[src/rtl/dp_linefmt.sv]
// DisplayPort single-lane line formatter: emits BS/VB-ID/Mvid/Maud header,
// fill, BE and the active pixel byte stream pulled from the pixel FIFO.
`timescale 1ns/1ps
module dp_linefmt #(
  parameter logic [8:0] BS_SYM  = 9'h1BC,
  parameter logic [8:0] BE_SYM  = 9'h1FB,
  parameter int         HDR_LEN = 4
) (
  input  logic        clk,
  input  logic        resetn,
  input  logic        dphstart,
  input  logic        dpvstart,
  input  logic [15:0] hact,
  input  logic [15:0] vact,
  input  logic [15:0] hdata,
  input  logic [7:0]  mvid,
  input  logic [7:0]  pxdata,
  input  logic        pxvalid,
  output logic        pxready,
  output logic [8:0]  sym,
  output logic        vblank,
  output logic        underrun,
  input  logic        clrerr
);

  // state | meaning (phase of the NEXT symbol to be driven)
  // IDLE  | no frame seen yet, sym held at 0
  // HDR   | header positions 1..HDR_LEN-1
  // FILL1 | fill between header and BE
  // BE    | blanking-end symbol
  // DATA  | active pixel bytes
  // FILL2 | fill until next line start
  typedef enum logic [2:0] {IDLE, HDR, FILL1, BE, DATA, FILL2} state_t;

  localparam logic [15:0] HDR_LEN16 = 16'(HDR_LEN);

  state_t      r_state;
  logic [15:0] r_pos;
  logic [15:0] r_yline;
  logic [15:0] r_h;
  logic [15:0] r_rem;
  logic [7:0]  r_mvid;
  logic        r_framed;
  logic        r_active;
  logic [8:0]  r_sym;
  logic        r_vblank;
  logic        r_underrun;

  logic        w_start;
  logic        w_framed_nx;
  logic [15:0] w_yline_nx;
  logic        w_active_nx;
  logic [15:0] w_h;
  logic [15:0] w_pos_inc;
  logic        w_data_slot;
  logic        w_xfer;
  logic        w_miss;

  // dphstart only counts once a frame start has been seen
  assign w_start     = dphstart && (r_framed || dpvstart);
  assign w_framed_nx = r_framed || dpvstart;
  assign w_yline_nx  = dpvstart ? 16'd0 :
                       ((r_yline == 16'hFFFF) ? 16'hFFFF : r_yline + 16'd1);
  assign w_active_nx = w_framed_nx && (w_yline_nx < vact);
  assign w_h         = (hdata < HDR_LEN16) ? HDR_LEN16 : hdata;
  assign w_pos_inc   = (r_pos == 16'hFFFF) ? r_pos : r_pos + 16'd1;

  assign w_data_slot = (r_state == DATA) && (r_rem != 16'd0) && !dphstart;
  assign pxready     = w_data_slot;
  assign w_xfer      = w_data_slot && pxvalid;
  assign w_miss      = w_data_slot && !pxvalid;

  always_ff @(posedge clk or negedge resetn) begin
    if (!resetn) begin
      r_state    <= IDLE;
      r_pos      <= 16'd0;
      r_yline    <= 16'd0;
      r_h        <= HDR_LEN16;
      r_rem      <= 16'd0;
      r_mvid     <= 8'd0;
      r_framed   <= 1'b0;
      r_active   <= 1'b0;
      r_sym      <= 9'h000;
      r_vblank   <= 1'b1;
      r_underrun <= 1'b0;
    end else begin
      if (w_start) begin
        r_framed <= w_framed_nx;
        r_yline  <= w_yline_nx;
        r_active <= w_active_nx;
        r_vblank <= !w_active_nx;
        r_h      <= w_h;
        r_rem    <= hact;
        r_mvid   <= mvid;
        r_sym    <= BS_SYM;
        r_pos    <= 16'd1;
        r_state  <= HDR;
      end else begin
        case (r_state)
          IDLE: begin
            r_sym <= 9'h000;
          end
          HDR: begin
            if (r_pos == 16'd1)      r_sym <= {8'b0, !r_active};
            else if (r_pos == 16'd2) r_sym <= {1'b0, r_mvid};
            else                     r_sym <= 9'h000;
            r_pos <= w_pos_inc;
            if (r_pos == HDR_LEN16 - 16'd1) begin
              if (!r_active)              r_state <= FILL2;
              else if (r_h == HDR_LEN16)  r_state <= BE;
              else                        r_state <= FILL1;
            end
          end
          FILL1: begin
            r_sym <= 9'h000;
            r_pos <= w_pos_inc;
            if (r_pos == r_h - 16'd1) r_state <= BE;
          end
          BE: begin
            r_sym   <= BE_SYM;
            r_pos   <= w_pos_inc;
            r_state <= (r_rem != 16'd0) ? DATA : FILL2;
          end
          DATA: begin
            r_sym <= w_xfer ? {1'b0, pxdata} : 9'h000;
            r_pos <= w_pos_inc;
            if (r_rem != 16'd0) r_rem <= r_rem - 16'd1;
            if (r_rem <= 16'd1) r_state <= FILL2;
          end
          FILL2: begin
            r_sym <= 9'h000;
            r_pos <= w_pos_inc;
          end
          default: begin
            r_sym   <= 9'h000;
            r_state <= IDLE;
          end
        endcase
      end

      if (w_miss)      r_underrun <= 1'b1;
      else if (clrerr) r_underrun <= 1'b0;
    end
  end

  assign sym      = r_sym;
  assign vblank   = r_vblank;
  assign underrun = r_underrun;

endmodule

[config.mk]
export PLATFORM = asap7
export DESIGN_NAME = dp_linefmt
export DESIGN_NICKNAME = d
export VERILOG_FILES = /design/src/rtl/dp_linefmt.sv
export SDC_FILE = /design/constraint.sdc
export NUM_CORES = 1
export LEC_CHECK = 0
export BUFFER_PORTS_ARGS = -buffer_cell BUFx2_ASAP7_75t_R
export CAP_MARGIN = 5
export CORE_UTILIZATION = 30
export CORNER = WC
export CTS_BUF_LIST = BUFx8_ASAP7_75t_R
export CTS_CLUSTER_DIAMETER = 15
export DETAILED_ROUTE_END_ITERATION = 10
export REMOVE_ABC_BUFFERS = 1
export SYNTH_ARGS = -nofsm -noshare
export SYNTH_HDL_FRONTEND = slang
export SYNTH_SLANG_ARGS = --single-unit
[constraint.sdc]
# times in ps, capacitances in fF
create_clock -name clk -period 965 [get_ports clk]
set_clock_uncertainty 20 [all_clocks]
set_input_delay 144.75 -clock clk [delete_from_list [all_inputs] [get_ports clk]]
set_output_delay 144.75 -clock clk [all_outputs]
set_load 2 [all_outputs]
==> key figures <==
Outcome
  – Status: completed

Cells and area
  – Fill cell count: 1391
  – Ant. Diodes: 0
  – Share of layout cells above drive strength 1: 35.0%
  – Fin nets: 825
  – Area Growth Syn to Fin: 16.0%
  – Multi-input combinational cell area: 47.0 um^2
  – Register area: 33.4 um^2

Die
  – Die width: 18.9 um
  – Die area: 356 um^2
  – Starting Density: 30.4%
  – Core footprint: 281 um^2
  – Row cnt: 62
  – I/O pin count: 82
  – Die height: 18.9 um

Route
  – Antenna Nets Post-Route: 0
  – Iteration-0 DRC Markers: 136
  – M3 wire length: 842 um
  – Remaining DRCs: 0
  – Wire length on M2: 726 um
  – Avg WL per Cell: 1.98 um
  – Routed WL: 1750 um
  – Via Count: 6021
  – DR vias/cell: 6.81
  – Highest Signal Layer: M5
  – M4 wire length: 117 um
  – TritonRoute pass-1 iters: 4

Pwr
  – Max IR drop VDD: 0.000724 V
  – PD cells: 2140 nW/um^2
  – Overall power: 0.000212 W
  – Clk pwr share: 29.0%
  – Switching pwr: 0.0000745 W
  – Sequential fraction of design power: 40.3%
  – Comb pwr share: 30.7%
  – Int Power: 0.000137 W
  – Leakage dissipation: 946 nW
  – Sw Share: 35.1%

Timing
  – Endpoints failing hold: 0
  – Final Cycle Share: 71.0%
  – Final setup violation count: 0
  – Relative slew slack: 28.9%
  – Highest clock rate: 1460 MHz
  – Worst slew pin tran: 228 ps
  – Fin Hold WS: 50.3 ps
  – Pins Over Slew Limit: 0
  – RSZ-0062 raised after global routing: false
  – Min cycle time layout: 685 ps
  – Setup TNS: 0 ps

Clock tree
  – Hold_buf cts: 0
  – Resized Gates After CTS: 0
  – CTS max path bufs: 2
  – Num CTS Buffers: 9
  – CTS Sinks: 88
  – CTS tree: built
  – # Post-CTS Setup Buffers: 0
  – H-tree levels: 3
  – Worst skew pair latency: 80 ps
  – Clock Tree Root: BUFx8
  – CTS clock-pin slew for the worst setup and hold paths: 30 ps

Critical path
  – Worst reg2reg path depth: 8
  – Arr. time, crit path: 717 ps
  – Crit. End Element: register
  – Critical Path RT: 997 ps
  – WS Path Type: register to register
  – Startpoint Class: register
  – Worst-path maximum fanout: 12

Job
  – Maxcap violations: 0

Synthesis
  – Part of the Yosys area used for sequential elements: 39.1%
  – Simple-gate share of the synthesized area: 24.1%
  – Avg Cell Area, Syn: 0.142 um^2
  – Synth Instances: 603
  – Synth top area share: 39.1%
  – Main synth FF type: DFFASRHQNx1
  – Compound-cell area share of the yosys netlist: 20.9%
  – Area leader, netlist: DFFASRHQNx1
  – Top cells by area, synth: DFFASRHQNx1 (39%), AO21x1 (6.9%), XNOR2x2 (5.8%)
  – Synthesized area: 85.4 um^2
  – Syn. warnings: 1
  – Main combinational cell family by area after synthesis: simple AND/OR/NAND/NOR gates
  – XOR/XNOR Fraction of Synth Area: 9.42%
  – Netlist cell types: 45
  – Top post-synthesis cells by count: DFFASRHQNx1 (88), AO21x1 (67), INVx1 (53)
  – Seq cells post-synth: 88
  – Top-count cell post-synth: DFFASRHQNx1
  – Ys async rst share: 100%
  – Adder-Cell Fraction of Synth Area: 0.615%

Global routing
  – Pin count of the biggest net entering global routing: 51
  – GR Overflow Total: 0
  – Vias in the first global route: 5691
  – GRT Resource Usage Total: 6.09%
  – First-pass GRT wire length: 2820 um

Place
  – Post-DP HPWL: 1320 um
  – Port bufs: 81
  – Final GP Congestion: 0.572

Min path
  – Hold Path Class: input port to register
  – Hold Crit Depth: 2
## through the flow
step | instance area [um^2] | cells | setup slack [ps] | util, %
global route | 99.1 | 884 | 261 | 35.2
CTS | 99.1 | 884 | 280 | 35.2
global placement | 96.4 | 868 | 290 | 34.3
detailed placement | 96.4 | 868 | 284 | 34.3
floorplan | 86.6 | 660 | 307 | -
finish | 99.1 | 884 | 280 | 35.2
## critical path, stage by stage, from the launching register on
cell	delay, ps
DFFASRHQNx1	125
OR4x1	129
OR4x2	86
AO221x2	65
XOR2x2	57
AND5x2	56
AND5x2	48
OA21x2	35
OA22x2	33
## registers in the layout (all words and copies together) (netlist names)
register	flops
r_rem	16
vblank	1
r_framed	1
r_h	16
r_active	1
r_mvid	8
underrun	1
r_yline	16
r_pos	16
sym	9
r_state	3
## final timing paths
check                                start        to  slack, ps
worst min register to register    underrun  underrun         62
worst max-delay path            r_yline[5]    vblank        280
min in group asynchronous           resetn    r_h[8]         76
worst min-delay path                clrerr  underrun         50
worst max register to register  r_yline[5]    vblank        280
max in group asynchronous           resetn    sym[8]        666
## cell families after synthesis
group,after synthesis
and+or+nand+nor,217
AOI/OAI and AO/OA,160
DFF,88
buffers and inverters,83
xor gates and xnor gates,50
adders and majority gates,4
other,1
## routing by layer
layer / vias up / track usage, %
M3: 258 / 12.0
M2: 3362 / 14.0
M4: 60 / 1.62
M1: 2341 / -
M7: - / 0
M5: 0 / 2.25
M6: 0 / 0
## cell type report
| type | instances | area share, % |
|---|---|---|
| Sequential cell | 88 | 33.7 |
| Inverter | 53 | 2.34 |
| Timing Repair Buffer | 84 | 6.31 |
| Multi-Input combinational cell | 431 | 47.5 |
| Clock buffer | 9 | 1.59 |
| Tap cell | 124 | 3.65 |
| Tie cell | 88 | 3.88 |
| Clock inverter | 7 | 1.07 |
## cells in the final DEF (no fill, tap or decap), drive strengths merged, types with 25 or more instances in the layout
cell | netlist | layout
BUF | 30 | 93
DFFASRHQN | 88 | 88
TIEHI | 1 | 88
AO21 | 67 | 67
INV | 53 | 58
AND2 | 47 | 47
AND3 | 36 | 36
XNOR2 | 33 | 33
NOR2 | 31 | 31
OA21 | 25 | 25
## power groups by stage
stage | Combinational (W) | Sequential (W) | Clock, W
6_report | 0.0000650 | 0.0000854 | 0.0000615
3_3_place_gp | 0.0000649 | 0.0000869 | 0
4_1_cts | 0.0000653 | 0.0000854 | 0.0000631
5_1_grt | 0.0000688 | 0.0000864 | 0.0000657
2_1_floorplan | 0.0000516 | 0.0000850 | 0
3_5_place_dp | 0.0000651 | 0.0000869 | 0
No activity file was read; power rests on OpenSTA's default activity.
